[config.mk]
export PLATFORM = ihp-sg13g2
export DESIGN_NAME = sh_chain_reader
export DESIGN_NICKNAME = d
export VERILOG_FILES = /design/src/rtl/qlf_k6n10f_sh_pkg.sv /design/src/rtl/sh_chain_deser.sv /design/src/rtl/sh_chain_reader.sv
export SDC_FILE = /design/constraint.sdc
export NUM_CORES = 1
export LEC_CHECK = 0
export ABC_CLOCK_PERIOD_IN_PS = 1100
export BUFFER_PORTS_ARGS = -buffer_cell sg13g2_buf_2
export CAP_MARGIN = 20
export CORE_MARGIN = 22
export CORE_UTILIZATION = 52
export DETAILED_ROUTE_END_ITERATION = 8
export PLACE_DENSITY = 0.75
export RECOVER_POWER = 100
export SLEW_MARGIN = 10
export SYNTH_ARGS = -nofsm -noshare
export SYNTH_HDL_FRONTEND = slang
export SYNTH_SLANG_ARGS = --single-unit
[constraint.sdc]
create_clock -name C -period 1.1 [get_ports C]
set_input_delay 0.11 -clock C [delete_from_list [all_inputs] [get_ports C]]
set_output_delay 0.11 -clock C [all_outputs]
set_load 0.005 [all_outputs]
[src/rtl/qlf_k6n10f_sh_pkg.sv]
`default_nettype none
// +--------------------------------------------------------------------------+
// | qlf_k6n10f_sh_pkg : shared types and sizing helpers for the sh chain IP  |
// | Revision: 1.0                                                            |
// +--------------------------------------------------------------------------+
package qlf_k6n10f_sh_pkg;

    typedef enum logic [1:0] {
        ST_IDLE  = 2'd0,
        ST_SHIFT = 2'd1,
        ST_STALL = 2'd2,
        ST_FLUSH = 2'd3
    } sh_state_e;

    // Bits needed to hold any value in 0..max_val (at least one bit).
    function automatic int sh_cnt_width(input int max_val);
        return (max_val < 2) ? 1 : $clog2(max_val + 1);
    endfunction

    function automatic int sh_word_count(input int chain_len, input int word_w);
        return (chain_len + word_w - 1) / word_w;
    endfunction

    localparam int SH_DEF_NUM_WORDS = sh_word_count(64, 8);

endpackage
`default_nettype wire

[src/rtl/sh_chain_deser.sv]
`default_nettype none
// +--------------------------------------------------------------------------+
// | sh_chain_deser : LSB-first bit assembler with zero-padded partial words  |
// | Revision: 1.0                                                            |
// +--------------------------------------------------------------------------+
module sh_chain_deser
    import qlf_k6n10f_sh_pkg::*;
#(
    parameter int WORD_W = 8
) (
    input  logic              clk,
    input  logic              rst,
    input  logic              clr,
    input  logic              cap,
    input  logic              end_word,
    input  logic              so,
    output logic [WORD_W-1:0] word,
    output logic              full
);

    localparam int            BW       = sh_cnt_width(WORD_W - 1);
    localparam logic [BW-1:0] LAST_IDX = BW'(WORD_W - 1);

    logic [WORD_W-1:0] r_asm;
    logic [BW-1:0]     r_bit_cnt;
    logic [WORD_W-1:0] w_low_mask;
    logic [WORD_W-1:0] w_merged;

    // Bits at and above the current index are forced to zero, which pads a short last word.
    always_comb begin
        w_low_mask = (WORD_W'(1) << r_bit_cnt) - WORD_W'(1);
        w_merged   = (r_asm & w_low_mask) | (WORD_W'(so) << r_bit_cnt);
    end

    assign word = cap ? w_merged : r_asm;
    assign full = (r_bit_cnt == LAST_IDX);

    always_ff @(posedge clk) begin
        if (rst || clr) begin
            r_asm     <= '0;
            r_bit_cnt <= '0;
        end else if (cap) begin
            r_asm     <= w_merged;
            r_bit_cnt <= end_word ? '0 : r_bit_cnt + BW'(1);
        end
    end

endmodule
`default_nettype wire

[src/rtl/sh_chain_reader.sv]
`default_nettype none
// +--------------------------------------------------------------------------+
// | sh_chain_reader : serial readback of an sh_dff chain onto a word stream  |
// | Option macro SH_CHAIN_RECIRC_EN: recirculate bits for non-destructive rd |
// | Revision: 1.0                                                            |
// +--------------------------------------------------------------------------+
module sh_chain_reader
    import qlf_k6n10f_sh_pkg::*;
#(
    parameter int CHAIN_LEN = 64,
    parameter int WORD_W    = 8
) (
    input  logic              C,
    input  logic              R,
    input  logic              start,
    output logic              busy,
    output logic              done,
    input  logic              chain_so,
    output logic              chain_shift,
    output logic              chain_si,
    output logic [WORD_W-1:0] word_data,
    output logic              word_valid,
    input  logic              word_ready,
    output logic              word_last
);

    localparam int            TW       = sh_cnt_width(CHAIN_LEN);
    localparam logic [TW-1:0] LAST_BIT = TW'(CHAIN_LEN - 1);
    localparam logic [TW-1:0] ALL_BITS = TW'(CHAIN_LEN);

    sh_state_e         r_state;
    sh_state_e         w_next;
    logic [TW-1:0]     r_total;
    logic [WORD_W-1:0] r_data;
    logic              r_valid;
    logic              r_last;
    logic              r_done;

    logic              w_hs;
    logic              w_room;
    logic              w_last_bit;
    logic              w_full;
    logic              w_word_end;
    logic              w_shifting;
    logic              w_load_shift;
    logic              w_load_stall;
    logic              w_clr;
    logic [WORD_W-1:0] w_word;

    assign w_hs         = r_valid & word_ready;
    assign w_room       = ~r_valid | word_ready;
    assign w_last_bit   = (r_total == LAST_BIT);
    assign w_word_end   = w_full | w_last_bit;
    assign w_shifting   = (r_state == ST_SHIFT);
    assign w_load_shift = w_shifting & w_word_end & w_room;
    assign w_load_stall = (r_state == ST_STALL) & w_hs;
    assign w_clr        = w_load_shift | w_load_stall | (r_state == ST_IDLE);

    sh_chain_deser #(
        .WORD_W (WORD_W)
    ) u_deser (
        .clk      (C),
        .rst      (R),
        .clr      (w_clr),
        .cap      (w_shifting),
        .end_word (w_word_end),
        .so       (chain_so),
        .word     (w_word),
        .full     (w_full)
    );

    always_ff @(posedge C) begin
        if (R) begin
            r_state <= ST_IDLE;
        end else begin
            r_state <= w_next;
        end
    end

    always_comb begin
        w_next = r_state;
        case (r_state)
            ST_IDLE:  if (start) w_next = ST_SHIFT;
            ST_SHIFT: begin
                if (w_word_end) begin
                    if (!w_room)         w_next = ST_STALL;
                    else if (w_last_bit) w_next = ST_FLUSH;
                end
            end
            ST_STALL: if (w_hs) w_next = (r_total == ALL_BITS) ? ST_FLUSH : ST_SHIFT;
            ST_FLUSH: if (w_hs) w_next = ST_IDLE;
            default:  w_next = ST_IDLE;
        endcase
    end

    always_ff @(posedge C) begin
        if (R) begin
            r_total <= '0;
            r_data  <= '0;
            r_valid <= 1'b0;
            r_last  <= 1'b0;
            r_done  <= 1'b0;
        end else begin
            r_done <= (r_state == ST_FLUSH) & w_hs;
            if (r_state == ST_IDLE && start) begin
                r_total <= '0;
            end else if (w_shifting) begin
                r_total <= r_total + TW'(1);
            end
            if (w_load_shift || w_load_stall) begin
                r_data  <= w_word;
                r_valid <= 1'b1;
                r_last  <= w_load_shift ? w_last_bit : (r_total == ALL_BITS);
            end else if (w_hs) begin
                r_valid <= 1'b0;
                r_last  <= 1'b0;
            end
        end
    end

    // Reset takes precedence over the cell enable so a reset cycle never moves the chain.
    always_comb begin
        chain_shift = w_shifting & ~R;
        chain_si    = 1'b0;
`ifdef SH_CHAIN_RECIRC_EN
        chain_si    = w_shifting & ~R & chain_so;
`else
        chain_si    = 1'b0;
`endif
        busy        = (r_state != ST_IDLE) | r_done;
        done        = r_done;
        word_data   = r_data;
        word_valid  = r_valid;
        word_last   = r_last;
    end

endmodule
`default_nettype wire

==> Word level (Yosys, flattened, before mapping) <==
Index checks and enable logic that the tools add are counted.
{ "word_totals": {"register_bits": 31, "in_bits": 5, "word_cells": 61} }
{ "classes": {"add_sub_neg": 3, "n_eq_ne": 11, "shifts": 2, "n_mux": 14, "bitwise": 15, "reduce_logical": 8} }
{ "ops": {"columns": ["op", "n"], "rows": [
  ["2-bit two-way mux", 7],
  ["8-bit AND", 1],
  ["8-bit two-way mux", 1],
  ["8-bit OR", 1],
  ["2-bit one-hot mux with 4 select lines", 1],
  ["1-bit by 3-bit left shift with 8-bit output", 1],
  ["1-bit by 3-bit left shift with 8-bit output, first input constant", 1],
  ["8-bit by 2-bit subtractor with 8-bit output, second input constant", 1],
  ["7-bit by 1-bit adder with 7-bit output, second input constant", 1],
  ["7-bit by 6-bit == test with 1-bit output, second input constant", 1],
  ["7-bit == test, second input constant", 1],
  ["1-bit AND", 6],
  ["2-bit inequality test, second input constant", 3],
  ["1-bit OR", 5],
  ["5-bit AND reduction", 1],
  ["2-bit == test, second input constant", 2],
  ["1-bit two-way mux", 4],
  ["2-bit nonzero test", 2],
  ["3-bit by 1-bit adder with 3-bit output, second input constant", 1],
  ["3-bit == test, second input constant", 1],
  ["3-bit two-way mux", 1],
  ["3-bit inequality test, second input constant", 1],
  ["2-bit by 1-bit == test with 1-bit output, second input constant", 1],
  ["2-bit zero test", 1],
  ["5 further kinds", 7]
]} }

==> Longest topological paths before layout <==
{ "logic_depth": {"depth_word": 7, "ltp_mapped": 8} }

==> By module <==
A second synthesis with hierarchy kept.
{ "unflattened": {"hier_cells": 185, "hier_area_um2": 3042.7} }
{ "by_module_without_submodules": {"columns": ["module", "instances", "cells_each", "area_each_um2", "seq_area_each_um2"], "rows": [
  ["sh_chain_reader", 1, 115, 1939.6, 979.8],
  ["sh_chain_deser", 1, 70, 1103.1, 538.9]
]} }

==> Least setup slack after synthesis <==
Ideal clock, no wire load.
{ "synth_timing": {"path_kind": "reg-to-reg", "from": "register r_total[1]", "to": "register r_data[2] (netlist: word_data[2])", "arrival_time_ns": 0.963, "path_slack_ns": 0.012, "path_stages_with_launch": 7, "n_path_buf": 1, "cell_sequence": "dfrbpq_1 nand4_1 nor4_2 nor3_2 buf_8 a221oi_1 nor3_2"} }
{ "synth_via": {"elab_chain_len": 5} }
{ "synth_rtl": {"columns": ["element", "line_no", "text"], "rows": [
  ["from (decl)", "sh_chain_reader.sv:33", "logic [TW-1:0] r_total;"],
  ["from (signal assigned)", "sh_chain_reader.sv:108", "r_total <= r_total + TW'(1);"],
  ["7-bit by 6-bit == test with 1-bit output", "sh_chain_reader.sv:52", "assign w_last_bit = (r_total == LAST_BIT);"],
  ["1-bit OR", "sh_chain_reader.sv:53", "assign w_word_end = w_full | w_last_bit;"],
  ["1-bit AND (2 in a row)", "sh_chain_reader.sv:55", "assign w_load_shift = w_shifting & w_word_end & w_room;"],
  ["1-bit logical OR", "sh_chain_reader.sv:110", "if (w_load_shift || w_load_stall) begin"],
  ["to (signal assigned)", "sh_chain_reader.sv:111", "r_data <= w_word;"],
  ["to (decl)", "sh_chain_reader.sv:34", "logic [WORD_W-1:0] r_data;"]
]} }
Every way passes these cells.
A chain may end at the register's enable or synchronous reset.

==> Final worst setup path <==
{ "layout_timing": {"from": "register r_total[6]", "to": "register r_state[0]"} }
{ "layout_via": {"elab_chain_len": 4, "elab_cells_between_ends": 5} }
{ "layout_rtl": {"columns": ["element", "line_no", "text"], "rows": [
  ["7-bit by 6-bit == test with 1-bit output (*)", "sh_chain_reader.sv:52", null],
  ["1-bit OR", "sh_chain_reader.sv:53", null],
  ["2-bit by 1-bit inequality test with 1-bit output (no source line)", null, null],
  ["5-bit AND reduction (no source line) (*)", null, null],
  ["to (signal assigned)", "sh_chain_reader.sv:76", "r_state <= w_next;"],
  ["to (decl)", "sh_chain_reader.sv:31", "sh_state_e r_state;"]
]} }
Every way passes the cells marked *; elsewhere a longest branch is shown, timed or not.

==> results list <==
- Dividing the detail-routed wire length by the instance count gives 21.0 um.
- Antenna diode count: 0
- Post-layout minimum cycle time: 1.11 ns
* Utilization after layout: 70.2%
* Area of the core region: 0.00545 mm2
- Routed Wire Length: 5770 um
- Ports: 19
* Initial antenna violation count: 0
- Across the VDD grid, the largest voltage drop is 3550 uV.
- Flop and latch count out of synthesis: 31
* Net switching power figure: 0.000658 W
- Die Span X: roughly 120 um
- Synthesis instantiated 33 different standard cells from the library.
- Deepest level of the CTS H-tree: 3
- In this run the remaining antenna-violating nets after routing total 0.
* Seq pwr share: a little under three fifths
* Maximum number of buffers from clock root to sink: 2
- Category of the most critical setup path: reg -> reg
- The number of global-route vias before repair came to 1,551.
* Internal power summed over all cells: about 0.0022 W
- The clock reaches the later pin of the worst-skew pair after 0.22 ns.
- Port-buffer cells: 17
* Crit Reg-Reg Endpoint: r_state[0]
* DRT Pass-1 Iters: 6
* Crit path capture type: register
- Across all setup checks in the final design, the least slack found is -0.0123 ns.
- The flow ran to the end, but the final reports show violations.
* Overall die height: 120 um
- Cell area after layout: 0.00382 mm2
- Type of the worst min-delay path: in -> reg
- Well-Tap Cells: 0
- After legalization and detailed placement, the total HPWL measured about 4300 um.
* Share of layout cells above drive strength 1: 17.5%
- Counting the buffers created by CTS gives 9.
* Worst reg-to-reg path cell count: 6
- Total clock sinks: 31
- For this run, the number of Yosys warnings is 1.
* Max cap viols: 0
* Final instance count without filler cells: 275
* Failing checks: negative setup slack
- After global routing the overflow that remains totals 0.
* Total standard cell area after synthesis: 0.00300 mm2
* Detailed Route Iter0 Violations: 113
- The worst setup path is launched from a register.
- Between clock sinks in the finished design, the worst skew comes to 0.00196 ns.
- For this run, the register share of the synthesized area comes to 50.6%.
* Share of power burned in the clock network: around 19%
- Most frequently used flop master after synthesis: dfrbpq_1
- After layout, the worst path uses 101% of the clock period.
* Switch share: 22.9%
- Least-Margin Pin Slew: 0.186 ns
- Once the floorplan was initialized, standard cells occupied 55.1% of the core.
- Post-synthesis cell count: 182
* Critical path peak fanout: 3
- Leak Pwr: about 120 nW
* First-pass GRT wire length: around 8800 um
- Clock tree from TritonCTS: built
- For the worst setup path, the data required time is 1.20 ns.
- Startpoint of the lowest-slack register-to-register path: r_total[6]
* Clock slew at reported path FFs: 0.04 ns
- The worst register-to-register path has a setup slack of -0.01 ns.
* GRT Overall Usage: 5.63%
* Placed standard-cell area: 0.00352 mm2
- Worst Min Path Start: R
- The share of total power dissipated in combinational logic is a little under a quarter.
* Die Area: 0.0144 mm2
- The routed layout has 1,593 vias.
- Final setup violation count: 3
- Each instance of the synthesized netlist takes up on average 16.5 um2.
- The worst hold path terminates at word_data[0].
- Via-per-instance ratio: between 5 and 6
- For this run, design rule violations remaining after detail routing come to 0.
- From synthesis to final layout, the design area changed by 27.3%.
* RSZ-0062 raised after global routing: yes
- Counting the fill cells in the layout gives 263.
- Count of standard-cell rows: 19
* Number of hold violations in the final report: 0
- Largest net degree at the start of global routing: 9
- After clock tree synthesis, the flow added hold-fix buffers numbering 0.
- Nets: ~280
* Maximum clock frequency: 899 MHz
* Final max-slew violation count: 0
- Clock tree root driver cell: buf_4
* RD Place Congestion: 0.483
- Dpl cells: approximately 250
- Cell count of the worst hold path: 2
- Max-fanout violation count: 0
- In this run the power density over the cells is about 750 mW/mm2.
- Data arrives at the worst endpoint at approximately 1.2 ns.
* Slew headroom: 92.6%
-- power by group through the flow --
stage          sequential (W)  clock [W]  combinational [W]
6_report              0.00163   0.000558           0.000685
5_1_grt               0.00164   0.000617           0.000739
4_1_cts               0.00163   0.000569           0.000598
3_5_place_dp          0.00164          0           0.000573
3_3_place_gp          0.00164          0           0.000556
2_1_floorplan         0.00165          0           0.000409
-- logic make-up after synthesis --
family                 after synthesis  share of synthesized area [%]
AND/OR/NAND/NOR                     96                           28.5
flip-flops                          31                           50.6
AO/OA/AOI/OAI                       29                           10.1
buffers and inverters               14                           5.14
XOR/XNOR                             7                           3.38
multiplexers                         3                           1.81
other                                2                          0.483
-- metrics by stage --
step                total power, W  hold slack (ns)  setup WS [ns]  setup TNS (ns)
floorplan                  0.00206            0.166         0.0125               0
global placement           0.00220            0.258        -0.0385         -0.0385
detailed placement         0.00222            0.256        -0.0859          -0.109
CTS                        0.00280           0.0235      -0.000754       -0.000812
global route               0.00299           0.0154        -0.0600          -0.678
finish                     0.00287           0.0281        -0.0123         -0.0246
-- layout make-up --
type	instances	area [um2]	area share, %
clock inverter	1	5.44	0.142
inverter	3	16.3	0.427
tie	32	232	6.07
timing repair buffer	64	544	14.2
clock buffer	9	131	3.42
sequential	31	1520	39.9
multi-input combinational	135	1370	35.8
-- critical path, cell delays in order, from the launching register on --
cell and delay, ns:
dfrbpq_2 0.18, nand3b_1 0.17, buf_1 0.11, or2_1 0.11
a221oi_1 0.15, mux2_1 0.21, nor2_2 0.05
-- layer usage --
layer / up-vias / wire, um / track usage, %
Metal2: 709 / 3050 / 15.0
Metal5: - / 0 / 0
Metal3: 81 / 2250 / 7.76
Metal1: 803 / - / -
Metal4: 0 / 470 / 0.805
-- Yosys cell counts (3+ instances only) --
master    count  area, um2
buf_1         4       29.0
and3_1        3       38.1
nor2b_1      10       90.7
a21oi_1       7       63.5
a22oi_1       7       75.9
buf_4         3       43.5
nand2b_1      4       36.3
xor2_1        4       58.1
nor3_1       11       99.8
inv_1         3       16.3
nor2_1       31        225
nand2_1      13       94.3
o21ai_1       9       81.6
dfrbpq_1     31       1520
a221oi_1      4       58.1
xnor2_1       3       43.5
or2_2         3       32.7
mux2_1        3       54.4
nand3_1       6       54.4
-- layout by cell type, fill, tap and decap left out, types with 3 or more instances in the layout --
| cell type | netlist | layout |
|---|---|---|
| nand2b_1 | 4 | 3 |
| dfrbpq_1 | 31 | 28 |
| nand3_1 | 6 | 6 |
| tiehi | 1 | 31 |
| buf_1 | 4 | 48 |
| dfrbpq_2 | 0 | 3 |
| and3_1 | 3 | 3 |
| or2_2 | 3 | 3 |
| nor2_2 | 0 | 8 |
| nor3_1 | 11 | 9 |
| mux2_1 | 3 | 3 |
| inv_1 | 3 | 4 |
| o21ai_1 | 9 | 9 |
| nand2_1 | 13 | 13 |
| a221oi_1 | 4 | 4 |
| buf_4 | 3 | 13 |
| buf_2 | 2 | 10 |
| xnor2_1 | 3 | 3 |
| nor2b_1 | 10 | 10 |
| nor3_2 | 2 | 4 |
| a21oi_1 | 7 | 6 |
| a22oi_1 | 7 | 7 |
| xor2_1 | 4 | 4 |
| nor2_1 | 31 | 23 |
-- state kept, by name, summed over array words and instances (netlist names) --
| register | cells |
|---|---|
| done | 1 |
| r_state | 2 |
| r_total | 7 |
| u_deser.r_asm | 8 |
| u_deser.r_bit_cnt | 3 |
| word_data | 8 |
| word_last | 1 |
| word_valid | 1 |
-- worst max path at each step --
stage                     from  cells after the start  slack (ns)            to
floorplan           r_total[1]                      6        0.01  word_data[2]
CTS                 r_total[3]                      6     -0.0008  word_data[6]
global placement    r_state[1]                      7       -0.04  word_data[5]
finish              r_total[6]                      6       -0.01    r_state[0]
detailed placement  r_state[1]                      7       -0.09  word_data[5]
global route        r_state[1]                      7       -0.06  word_data[6]
-- repair_timing --
| item | in CTS | in global routing |
|---|---|---|
| pin swaps | 4 | 12 |
| endpoints found under the setup margin | 15 | 23 |
| gates resized for setup | 6 | 17 |
| setup buffers | 5 | 9 |
| endpoints found under the hold margin | 0 | 0 |
Note: power is estimated with default switching activity, not from simulation.
